$ cat src/rtl/cpu_pkg.sv
// Shared decode-stage definitions: multi-beat opcode numbers and sequencer states.
package cpu_pkg;

  localparam logic [3:0] OP_LDW = 4'd8;
  localparam logic [3:0] OP_SDW = 4'd9;
  localparam logic [3:0] OP_LDQ = 4'd10;
  localparam logic [3:0] OP_SDQ = 4'd11;

  typedef enum logic {
    ST_IDLE,
    ST_RUN
  } state_e;

endpackage

$ cat src/rtl/beat_decode.sv
// Combinational opcode/rd decode: sequence length (as n-1), multi-beat flag and rd alignment.
module beat_decode
  import cpu_pkg::*;
#(
  parameter int OP_W      = 6,
  parameter int RD_W      = 4,
  parameter int MAX_BEATS = 4,
  localparam int CNT_W    = $clog2(MAX_BEATS)
) (
  input  logic              valid,
  input  logic [OP_W-1:0]   op_code,
  input  logic [RD_W-1:0]   rd,
  output logic [CNT_W-1:0]  nlen,
  output logic              multi,
  output logic              aligned
);

  // Upper opcode bits and high rd bits play no part in the beat decode.
  logic unused_bits;
  assign unused_bits = ^{op_code[OP_W-1:4], rd[RD_W-1:2]};

  // Map the low opcode nibble to a beat count; quad ops collapse to one beat on a 2-beat build.
  always_comb begin
    nlen    = '0;
    aligned = 1'b1;
    case (op_code[3:0])
      OP_LDW, OP_SDW: begin
        nlen    = CNT_W'(1);
        aligned = ~rd[0];
      end
      OP_LDQ, OP_SDQ: begin
        if (MAX_BEATS >= 4) begin
          nlen    = CNT_W'(3);
          aligned = (rd[1:0] == 2'b00);
        end
      end
      default: ;
    endcase
    multi = valid & (nlen != '0);
  end

endmodule

$ cat src/rtl/multi_beat_cu.sv
// Decode-stage multi-beat sequencer: splits double/quad load/store into consecutive beats,
// holds the PC until the final beat and flags misaligned register bases.
module multi_beat_cu
  import cpu_pkg::*;
#(
  parameter int OP_W      = 6,
  parameter int RD_W      = 4,
  parameter int MAX_BEATS = 4,
  parameter int IMM_SH    = 0,
  parameter int IMM_W     = 8,
  localparam int CNT_W    = $clog2(MAX_BEATS)
) (
  input  logic              clk,
  input  logic              rst_n,
  input  logic              stall,
  input  logic              flush,
  input  logic              valid,
  input  logic [OP_W-1:0]   op_code,
  input  logic [RD_W-1:0]   rd,
  output logic              adv_pc,
  output logic              busy,
  output logic [CNT_W-1:0]  beat,
  output logic [CNT_W-1:0]  rd_offset,
  output logic [IMM_W-1:0]  imm_offset,
  output logic              last_beat,
  output logic              misalign
);

  localparam int FULL_W = CNT_W + IMM_SH + IMM_W;

  state_e             state_q, state_d;
  logic [CNT_W-1:0]   cnt_q, cnt_d;
  logic [CNT_W-1:0]   nlen_q, nlen_d;
  logic [CNT_W-1:0]   dec_nlen;
  logic               dec_multi;
  logic               dec_aligned;

  // Beat index scaled into the immediate offset, zero-extended or truncated to IMM_W.
  function automatic logic [IMM_W-1:0] imm_of(input logic [CNT_W-1:0] b);
    logic [FULL_W-1:0] wide;
    wide = FULL_W'(b) << IMM_SH;
    return wide[IMM_W-1:0];
  endfunction

  beat_decode #(
    .OP_W      (OP_W),
    .RD_W      (RD_W),
    .MAX_BEATS (MAX_BEATS)
  ) u_beat_decode (
    .valid   (valid),
    .op_code (op_code),
    .rd      (rd),
    .nlen    (dec_nlen),
    .multi   (dec_multi),
    .aligned (dec_aligned)
  );

  // Sequencer state, beat counter and latched sequence length.
  always_ff @(posedge clk or negedge rst_n) begin
    if (!rst_n) begin
      state_q <= ST_IDLE;
      cnt_q   <= '0;
      nlen_q  <= '0;
    end else begin
      state_q <= state_d;
      cnt_q   <= cnt_d;
      nlen_q  <= nlen_d;
    end
  end

  // Next-state and beat outputs; flush overrides stall, stall freezes the current beat.
  always_comb begin
    state_d   = state_q;
    cnt_d     = cnt_q;
    nlen_d    = nlen_q;
    beat      = '0;
    busy      = 1'b0;
    misalign  = 1'b0;
    last_beat = 1'b1;
    case (state_q)
      ST_IDLE: begin
        misalign  = dec_multi & ~dec_aligned;
        last_beat = ~(dec_multi & dec_aligned);
        cnt_d     = '0;
        if (dec_multi && dec_aligned && !stall && !flush) begin
          state_d = ST_RUN;
          cnt_d   = CNT_W'(1);
          nlen_d  = dec_nlen;
        end
      end
      ST_RUN: begin
        beat      = cnt_q;
        busy      = 1'b1;
        last_beat = (cnt_q == nlen_q);
        if (flush) begin
          state_d = ST_IDLE;
          cnt_d   = '0;
        end else if (!stall) begin
          if (cnt_q == nlen_q) begin
            state_d = ST_IDLE;
            cnt_d   = '0;
          end else begin
            cnt_d = cnt_q + CNT_W'(1);
          end
        end
      end
      default: begin
        state_d = ST_IDLE;
        cnt_d   = '0;
      end
    endcase
  end

  assign adv_pc     = last_beat;
  assign rd_offset  = beat;
  assign imm_offset = imm_of(beat);

endmodule

$ cat config.mk
export PLATFORM = ihp-sg13g2
export DESIGN_NAME = multi_beat_cu
export DESIGN_NICKNAME = d
export VERILOG_FILES = /design/src/rtl/cpu_pkg.sv /design/src/rtl/beat_decode.sv /design/src/rtl/multi_beat_cu.sv
export SDC_FILE = /design/constraint.sdc
export NUM_CORES = 1
export LEC_CHECK = 0
export ABC_AREA = 1
export BUFFER_PORTS_ARGS = -buffer_cell sg13g2_buf_2
export CORE_AREA = 20 20 83 86
export CTS_CLUSTER_DIAMETER = 30
export CTS_CLUSTER_SIZE = 6
export DETAILED_ROUTE_END_ITERATION = 12
export DIE_AREA = 0 0 103 106
export PLACE_DENSITY_LB_ADDON = 0.08
export SETUP_SLACK_MARGIN = 0.4
export SYNTH_ARGS = -nofsm -noshare
export SYNTH_HDL_FRONTEND = slang
export SYNTH_SLANG_ARGS = --single-unit
export TNS_END_PERCENT = 50
$ cat constraint.sdc
create_clock -name clk -period 0.8 [get_ports clk]
set_input_delay 0.08 -clock clk [delete_from_list [all_inputs] [get_ports clk]]
set_output_delay 0.08 -clock clk [all_outputs]
set_load 0.05 [all_outputs]
==> reports/qor.yml, run 1 <==
run_status:
  status: "finished with violations"
  violations: "setup timing"
placement:
  place_hpwl_microns: 1370
  io_buffers: 19
  placed_cell_area_sq_um: 822
  pre_cts_slack_ps: 50.6
  gp_congestion: 0.475
final_layout:
  diodes: 0
  layout-drive-gt1-share_pct: 58.4
  fill_cells: 277
  nets: 93
  finish.instance_area_sq_um: 1010
  synthToLayoutAreaGrowth_pct: 53.0
route:
  drc_errors: 0
  vias_per_cell: 3.97
  num_vias: 306
  route.metal3.wl_microns: 734
  wl_metal2_microns: 835
  drt-pass1-iter-count: 3
  wl_metal4_microns: 0
  wl_per_cell_microns: 20.4
  dr.first_iter.drc_count: 17
  wirelength_microns: 1570
  antenna_left: 0
sta:
  slew_headroom_pct: 93.2
  hold_slack_ps: 114
  worst_pin_slew_ps: 170
  setup_viol: 2
  finalHoldViolCount: 0
  period_share_pct: 109
  tns_ps: -150
  maxSlewViolCount: 0
  max_clock_freq_mhz: 1140
  drv_fanout: 0
  rsz0062_at_grt: "yes"
  finClkSkew_ps: 2.64
  timing.final.crit_period_ps: 876
  fin_ws_ps: -75.5
clock_network:
  cts_tree: "built"
  clkTransAtPathRegs_ps: 40
  cts_hold_buf: 0
  cts_buffers: 3
  root_buffer: "buf_2"
  htree_levels: 1
  clockBufferDepth: 2
  cts_sinks: 5
  clk_latency_ps: 140
global_route:
  grt_use_total_pct: 2.21
  grt-ovfl-total: 0
  grt_pass1_wl_microns: 2350
  grt_max_degree: 6
  grt_pass1_vias: 347
  antenna_found_initial: 0
critical_path:
  worst_setup_path_end_kind: "primary output"
  crit_type: "reg2out"
  max_stage_delay_ps: 190
  crit_required_ps: 720
  crit_path_cell_trace: "xnor2_1, nand2_2, a22oi_1, buf_2"
  start_kind: "flip-flop"
  cp_slowest_cell: "dfrbpq_2"
  crit_fanout: 3
  arrival_ps: 800
floorplan:
  die_w_microns: 103
  io_pins: 31
  initial_utilization_pct: 17.4
  tap_cells: 0
  core_sq_um: 3770
  dieArea_sq_um: 10900
  die_h_microns: 106
  std_cell_rows: 16
power:
  vdd_drop_max_mv: 4.73
  power_leakage_uw: 0.178
  p_per_area_nw_per_um2: 638
  p_total_uw: 641
synth:
  postSynthAreaPerCell_sq_um: 12.4
  synth_common_cells: "buf_1, inv_1, nand2_1, dfrbpq_1, nand2_2"
  netlist_top_cells_area: "dfrbpq_1, buf_1, inv_1"
  synth_most_common_cell: "buf_1"
  synthCells: 53
  yosysSeqAreaShare_pct: 37.3
  yosys_warnings: 1
  syn_area_sq_um: 657
  synth_flop_cell: "dfrbpq_1"
  ys_ff_latch: 5
  synth_top_area_share_pct: 37.3
  synthDistinctLibCells: 19
  synth_area_leader_cell: "dfrbpq_1"
job:
  drv_cap: 0
hold_path:
  hold_class: "in2reg"
metal layers:
metal,global-route usage [%],part of all wire [%],vias up
Metal5,0,0,-
Metal4,0,0,0
Metal3,4.08,47,0
Metal2,4.83,53,114
Metal1,-,-,192
final timing paths:
kind / start / to / slack (ps) / cells past startpoint
worst max-delay path: cnt_q[0] / adv_pc / -80 / 4
worst min-delay path: op_code[1] / nlen_q[1] / 110 / 3
worst max register to register: state_q / nlen_q[0] / 10 / 6
worst min register to register: nlen_q[0] / nlen_q[0] / 300 / 1
max in group asynchronous: rst_n / cnt_q[0] / 620 / 1
min in group asynchronous: rst_n / state_q / 160 / 1
critical path, delay by kind of cell, from the launching register on:
family / cells / cell delay (ps)
and+or+nand+nor: 1 / 80
AOI/OAI and AO/OA: 1 / 110
xor gates and xnor gates: 1 / 100
DFF: 1 / 190
buffers and inverters: 1 / 180
area by class of cell:
class	instances	area, sq um	share of cell area [%]
repair buffers	26	319	31.8
flip-flops and latches	5	250	24.9
multi-input cells	28	299	29.8
inverters	8	59.9	5.96
clock inverters	1	5.44	0.542
clock buffers	3	27.2	2.71
tie cells	6	43.5	4.33
cells by family (layout without fill, tap and decap cells):
kind of cell              Yosys count  after routing  share of synthesized area, %
buffers and inverters              19             38                          18.8
and+or+nand+nor                    21             21                          29.6
other                               1              6                          1.11
DFF                                 5              5                          37.3
AOI/OAI and AO/OA                   4              4                          6.62
xor gates and xnor gates            3              3                          6.63
state kept, by name, summed over array words and instances, names as in the netlist:
| register | count |
|---|---|
| cnt_q | 2 |
| nlen_q | 2 |
| state_q | 1 |
stage by stage:
step / std cells / util (%)
5_1_grt: 77 / 26.6
4_1_cts: 74 / 25.6
3_3_place_gp: 69 / 21.8
2_1_floorplan: 58 / -
3_5_place_dp: 69 / 21.8
6_report: 77 / 26.6
layout by cell type, fill, tap and decap left out:
cell type  Yosys  layout
a21oi_2        1       1
or2_1          1       1
dfrbpq_1       5       2
a22oi_1        1       1
buf_1         11       3
buf_8          0       5
buf_4          0       3
xor2_1         1       1
nor3_2         1       1
o21ai_1        2       2
nor2_2         1       2
nand2b_1       2       2
buf_2          0      18
nand2_2        4       8
dfrbpq_2       0       3
inv_1          8       6
nor2b_1        1       1
xnor2_1        2       2
nor2b_2        1       1
tielo          1       6
nand3_1        1       1
nor2_1         3       2
inv_4          0       3
nand2_1        6       2
timing repair:
item | in CTS | in global routing
pin swaps | 2 | 4
setup buffers | 1 | 3
gates resized for setup | 17 | 6
endpoints found under the setup margin | 15 | 15
where the power goes:
group	total (uW)	switching, uW	internal, uW
logic	121	75.9	45.1
clock network	143	65.6	77.3
registers	377	8.58	368
(Power assumes the default switching activity.)
==> inputs of run 2 (changes only) <==
==> constraint.sdc (replaced) <==
create_clock -name clk -period 0.8 [get_ports clk]
set_input_delay 0.04 -clock clk [delete_from_list [all_inputs] [get_ports clk]]
set_output_delay 0.04 -clock clk [all_outputs]
set_load 0.05 [all_outputs]
==> reports/qor.yml, run 2 (synthesis results as in run 1) <==
critical_path:
  arrival_ps: 800  # about the same
  crit_path_cell_trace: "xnor2_1, nand2_2, a22oi_1, buf_2"  # unchanged
  crit_required_ps: 760  # was 720 ps
  critPathBufInv: 1  # unchanged
  path_delay_family: "flip-flops"  # unchanged
  start_kind: "flip-flop"  # unchanged
  max_stage_delay_ps: 190  # about the same
  cp_slowest_cell: "dfrbpq_2"  # unchanged
  crit_fanout: 3  # unchanged
  crit_type: "reg2out"  # unchanged
  worst_setup_path_end_kind: "primary output"  # unchanged
sta:
  timing.final.crit_period_ps: 839  # was 876 ps
  setup_viol: 2  # unchanged
  period_share_pct: 105  # was 109%
  hold_slack_ps: 68.5  # was 114 ps
  slew_headroom_pct: 93.0  # was 93.2%
  drv_fanout: 0  # unchanged
  finalHoldViolCount: 0  # unchanged
  fin_ws_ps: -39.1  # was -75.5 ps
  max_clock_freq_mhz: 1190  # was 1140 MHz
  rsz0062_at_grt: "yes"  # unchanged
  maxSlewViolCount: 0  # unchanged
  finClkSkew_ps: 1.89  # was 2.64 ps
  worst_pin_slew_ps: 176  # was 170 ps
clock_network:
  clk_latency_ps: 140  # about the same
  cts_tree: "built"  # unchanged
  cts_hold_buf: 0  # unchanged
  clkTransAtPathRegs_ps: 40  # about the same
  clockBufferDepth: 2  # unchanged
  cts_sinks: 5  # unchanged
  htree_levels: 1  # unchanged
  cts_buffers: 3  # unchanged
  root_buffer: "buf_2"  # unchanged
floorplan:
  die_w_microns: 103  # unchanged
  dieArea_sq_um: 10900  # unchanged
  initial_utilization_pct: 17.4  # unchanged
  io_pins: 31  # unchanged
  core_sq_um: 3770  # unchanged
  tap_cells: 0  # unchanged
  die_h_microns: 106  # unchanged
  std_cell_rows: 16  # unchanged
route:
  wl_metal4_microns: 0  # unchanged
  antenna_left: 0  # unchanged
  route.metal3.wl_microns: 762  # was 734 microns
  wl_metal2_microns: 809  # was 835 microns
  drc_errors: 0  # unchanged
  dr.first_iter.drc_count: 16  # was 17
  vias_per_cell: 4.01  # was 3.97
  wirelength_microns: 1570  # about the same
  num_vias: 313  # was 306
  wl_per_cell_microns: 20.1  # was 20.4 microns
  drt-pass1-iter-count: 2  # was 3
job:
  drv_cap: 0  # unchanged
global_route:
  antenna_found_initial: 0  # unchanged
  grt_max_degree: 6  # unchanged
  grt_pass1_vias: 356  # was 347
  grt-ovfl-total: 0  # unchanged
  grt_pass1_wl_microns: 2360  # was 2350 microns
  grt_use_total_pct: 2.22  # was 2.21%
final_layout:
  nets: 94  # was 93
  final_cell_mix: "buf_2, nand2_2, inv_1, tielo, buf_1"  # was buf_2, nand2_2, inv_1, tielo, buf_8
  mostFrequentLayoutCell: "buf_2"  # unchanged
  diodes: 0  # unchanged
  stdcell_count: 78  # was 77
  layout-drive-gt1-share_pct: 53.8  # was 58.4%
  fill_cells: 272  # was 277
  reg.largest.list: "cnt_q: 2 flops, nlen_q: 2 flops, state_q: 1 flops"  # unchanged
  synthToLayoutAreaGrowth_pct: 55.0  # was 53.0%
  multi_input_area_sq_um: 296  # was 299 sq um
  final_core_util_pct: 27.0  # was 26.6%
  ff_latch_area_sq_um: 250  # unchanged
power:
  vdd_drop_max_mv: 4.16  # was 4.73 mV
  p_total_uw: 640  # was 641 uW
  p_per_area_nw_per_um2: 629  # was 638 nW/um^2
  power_leakage_uw: 0.179  # was 0.178 uW
hold_path:
  hold_class: "in2reg"  # unchanged
placement:
  place_inst: 69  # unchanged
  place_hpwl_microns: 1370  # unchanged
  io_buffers: 19  # unchanged
  pre_cts_slack_ps: 50.6  # unchanged
  gp_congestion: 0.475  # unchanged
run_status:
  violations: "setup timing"  # unchanged
  status: "finished with violations"  # unchanged
==> run 2: cell count changes in the layout (fill, tap and decap cells not counted), sizes merged <==
cell  change
buf       +1
==> run 2: tightest hold or removal path: stages <==
cell and delay (ps):
buf_2 60, nand2_1 30, o21ai_1 40
==> run 2: routing by layer <==
| metal | global-route usage [%] | part of all wire, % |
|---|---|---|
| Metal4 | 0 | 0 |
| Metal3 | 4.18 | 49 |
| Metal2 | 4.74 | 51 |
| Metal5 | 0 | 0 |
==> run 2: per-stage QoR <==
stage	setup TNS (ps)	cell area, sq um
after floorplan	-254	744
after global placement	0	822
after detailed placement	0	822
after CTS	-98.8	945
after global routing	-331	1020
final	-76.9	1020
==> run 2: cell type report <==
| cell class | count | share of cell area, % |
|---|---|---|
| Timing Repair Buffer | 27 | 33.3 |
| Multi-Input combinational cell | 28 | 29.1 |
| Sequential cell | 5 | 24.6 |
| Inverter | 8 | 5.53 |
| Clock inverter | 1 | 0.535 |
| Clock buffer | 3 | 2.67 |
| Tie cell | 6 | 4.28 |
==> run 2: repair_timing <==
item                       4_1_cts  5_1_grt
setup buffers                    1        4
gates resized for setup         16        5
gates cloned                     0        0
pin swaps                        4        4
setup endpoints to repair       15       15
==> run 2: worst paths after layout <==
check | start | slack [ps] | cells after the start | endpoint
worst max-delay path | cnt_q[0] | -40 | 4 | adv_pc
worst min-delay path | op_code[1] | 70 | 3 | nlen_q[1]
worst max register to register | state_q | 20 | 5 | nlen_q[1]
worst min register to register | nlen_q[0] | 300 | 1 | nlen_q[0]
max in group asynchronous | rst_n | 660 | 1 | cnt_q[0]
min in group asynchronous | rst_n | 110 | 1 | state_q
==> run 2: power breakdown <==
group / total (uW) / switching (uW) / internal [uW]
Sequential: 377 / 8.46 / 368
Combinational: 120 / 75.8 / 43.9
Clock: 144 / 66.5 / 77.3
==> inputs of run 3 (changes only) <==
Settings changed: CAP_MARGIN set to 20.
Clock period 0.8 ns to 0.87 ns, I/O delays scaled along.
==> reports/qor.yml, run 3 (synthesis results as in run 1) <==
run_status:
  status: "completed"  # was finished with violations
placement:
  place_hpwl_microns: 1300  # was 1370 microns
  place_inst: 66  # was 69
  placed_cell_area_sq_um: 800  # was 822 sq um
  io_buffers: 19  # unchanged
  gp_congestion: 0.475  # about the same
route:
  dr.first_iter.drc_count: 12  # was 16
  wl_per_cell_microns: 20.7  # was 20.1 microns
  num_vias: 357  # was 313
  vias_per_cell: 4.15  # was 4.01
  antenna_left: 0  # unchanged
  drt-pass1-iter-count: 4  # was 2
  wirelength_microns: 1780  # was 1570 microns
  drc_errors: 0  # unchanged
final_layout:
  fill_cells: 256  # was 272
  final_cell_mix: "buf_2, buf_1, buf_8"  # was buf_2, nand2_2, inv_1, tielo, buf_1
  stdcell_count: 86  # was 78
  layout-drive-gt1-share_pct: 55.8  # was 53.8%
  multi_input_area_sq_um: 303  # was 296 sq um
  final_core_util_pct: 33.0  # was 27.0%
  finish.instance_area_sq_um: 1250  # was 1020 sq um
  nets: 102  # was 94
  reg.largest.list: "cnt_q: 2 flops, nlen_q: 2 flops, state_q: 1 flops"  # unchanged
  synthToLayoutAreaGrowth_pct: 89.8  # was 55.0%
  diodes: 0  # unchanged
  ff_latch_area_sq_um: 250  # unchanged
  mostFrequentLayoutCell: "buf_2"  # unchanged
critical_path:
  crit_type: "reg2out"  # unchanged
  ff2ff_setup_slack_ps: 30  # was 20 ps
  r2r_cells: 6  # was 5
  worst_setup_path_end_kind: "primary output"  # unchanged
  arrival_ps: 820  # was 800 ps
  worst_r2r_endpoint: "state_q"  # was nlen_q[1]
  crit_required_ps: 830  # was 760 ps
  r2r-start: "nlen_q[0]"  # was state_q
  start_kind: "flip-flop"  # unchanged
  startpoint: "nlen_q[0]"  # was cnt_q[0]
  crit_fanout: 2  # was 3
clock_network:
  cts_sinks: 5  # unchanged
  clkTransAtPathRegs_ps: 40  # about the same
  cts_tree: "built"  # unchanged
  htree_levels: 1  # unchanged
  cts_buffers: 3  # unchanged
  root_buffer: "buf_2"  # unchanged
  clockBufferDepth: 2  # unchanged
  clk_latency_ps: 140  # about the same
  cts_hold_buf: 0  # unchanged
floorplan:
  die_w_microns: 103  # unchanged
  die_h_microns: 106  # unchanged
  io_pins: 31  # unchanged
  initial_utilization_pct: 17.4  # unchanged
  dieArea_sq_um: 10900  # unchanged
  std_cell_rows: 16  # unchanged
  core_sq_um: 3770  # unchanged
  tap_cells: 0  # unchanged
sta:
  max_clock_freq_mhz: 1160
  worst_pin_slew_ps: 182  # was 176 ps
  hold_slack_ps: 79.7  # was 68.5 ps
  timing.final.crit_period_ps: 863
  rsz0062_at_grt: "yes"  # unchanged
  maxSlewViolCount: 0  # unchanged
  period_share_pct: 99.2
  finClkSkew_ps: 1.89  # about the same
  finalHoldViolCount: 0  # unchanged
  slew_headroom_pct: 92.7  # was 93.0%
  setup_viol: 0  # was 2
  drv_fanout: 0  # unchanged
global_route:
  grt-ovfl-total: 0  # unchanged
  grt_pass1_wl_microns: 2740  # was 2360 microns
  grt_max_degree: 6  # unchanged
  grt_pass1_vias: 406  # was 356
  grt_use_total_pct: 2.49  # was 2.22%
  antenna_found_initial: 0  # unchanged
hold_path:
  whs_path_depth: 3  # unchanged
  hold_path_end: "nlen_q[1]"  # unchanged
  hold_class: "in2reg"  # unchanged
  min_from: "op_code[1]"  # unchanged
job:
  drv_cap: 0  # unchanged
power:
  p_per_area_nw_per_um2: 499  # was 629 nW/um^2
  power_leakage_uw: 0.171  # was 0.179 uW
  vdd_drop_max_mv: 4.99  # was 4.16 mV
-- run 3: cell types whose count changed in the layout (fill, tap and decap cells not counted), sizes merged --
cell,delta
buf,+8
-- run 3: worst max path at each step --
stage	end	slack, ps	cells after the start
3_3_place_gp	nlen_q[1]	100	5
3_5_place_dp	nlen_q[1]	110	5
6_report	last_beat	7	5
4_1_cts	last_beat	-3	4
2_1_floorplan	last_beat	-190	5
5_1_grt	last_beat	-50	5
-- run 3: worst max-delay path, cell delays in order, from the launching register on --
cell and delay (ps):
dfrbpq_1 190, xnor2_1 100, nand2_2 70, a22oi_1 110, buf_2 120, buf_8 90
-- run 3: area by class of cell --
cell class	instances	area share [%]
multi-input cells	28	24.3
flip-flops and latches	5	20.1
clock buffers	3	2.18
tie cells	6	3.49
clock inverters	1	0.437
inverters	8	4.51
repair buffers	35	45.0
-- run 3: report_power, final --
group | switching, uW | internal (uW) | total (uW)
sequential | 7.94 | 339 | 347
clock | 58.8 | 71.0 | 130
combinational | 79.3 | 65.6 | 145
-- run 3: routing by layer --
layer / wire length [microns] / up-vias / share of wire, % / global-route usage [%]
Metal5: 0 / - / 0 / 0
Metal4: 7 / 0 / 0.39 / 0
Metal3: 763 / 3 / 43 / 4.44
Metal2: 1010 / 144 / 57 / 5.66
Metal1: - / 210 / - / -
-- run 3: timing repair --
action,CTS,global route
setup buffers,9,7
setup endpoints to repair,15,15
endpoints found under the hold margin,0,0
resized for setup,32,5
pin swaps,5,9
-- run 3: per-stage QoR --
stage / power, uW / TNS [ps] / worst slack [ps]
floorplan: 431 / -188 / -188
global placement: 455 / 0 / 105
detailed placement: 454 / 0 / 112
CTS: 611 / -5.04 / -2.55
global route: 648 / -106 / -49.8
finish: 622 / 0 / 7.18
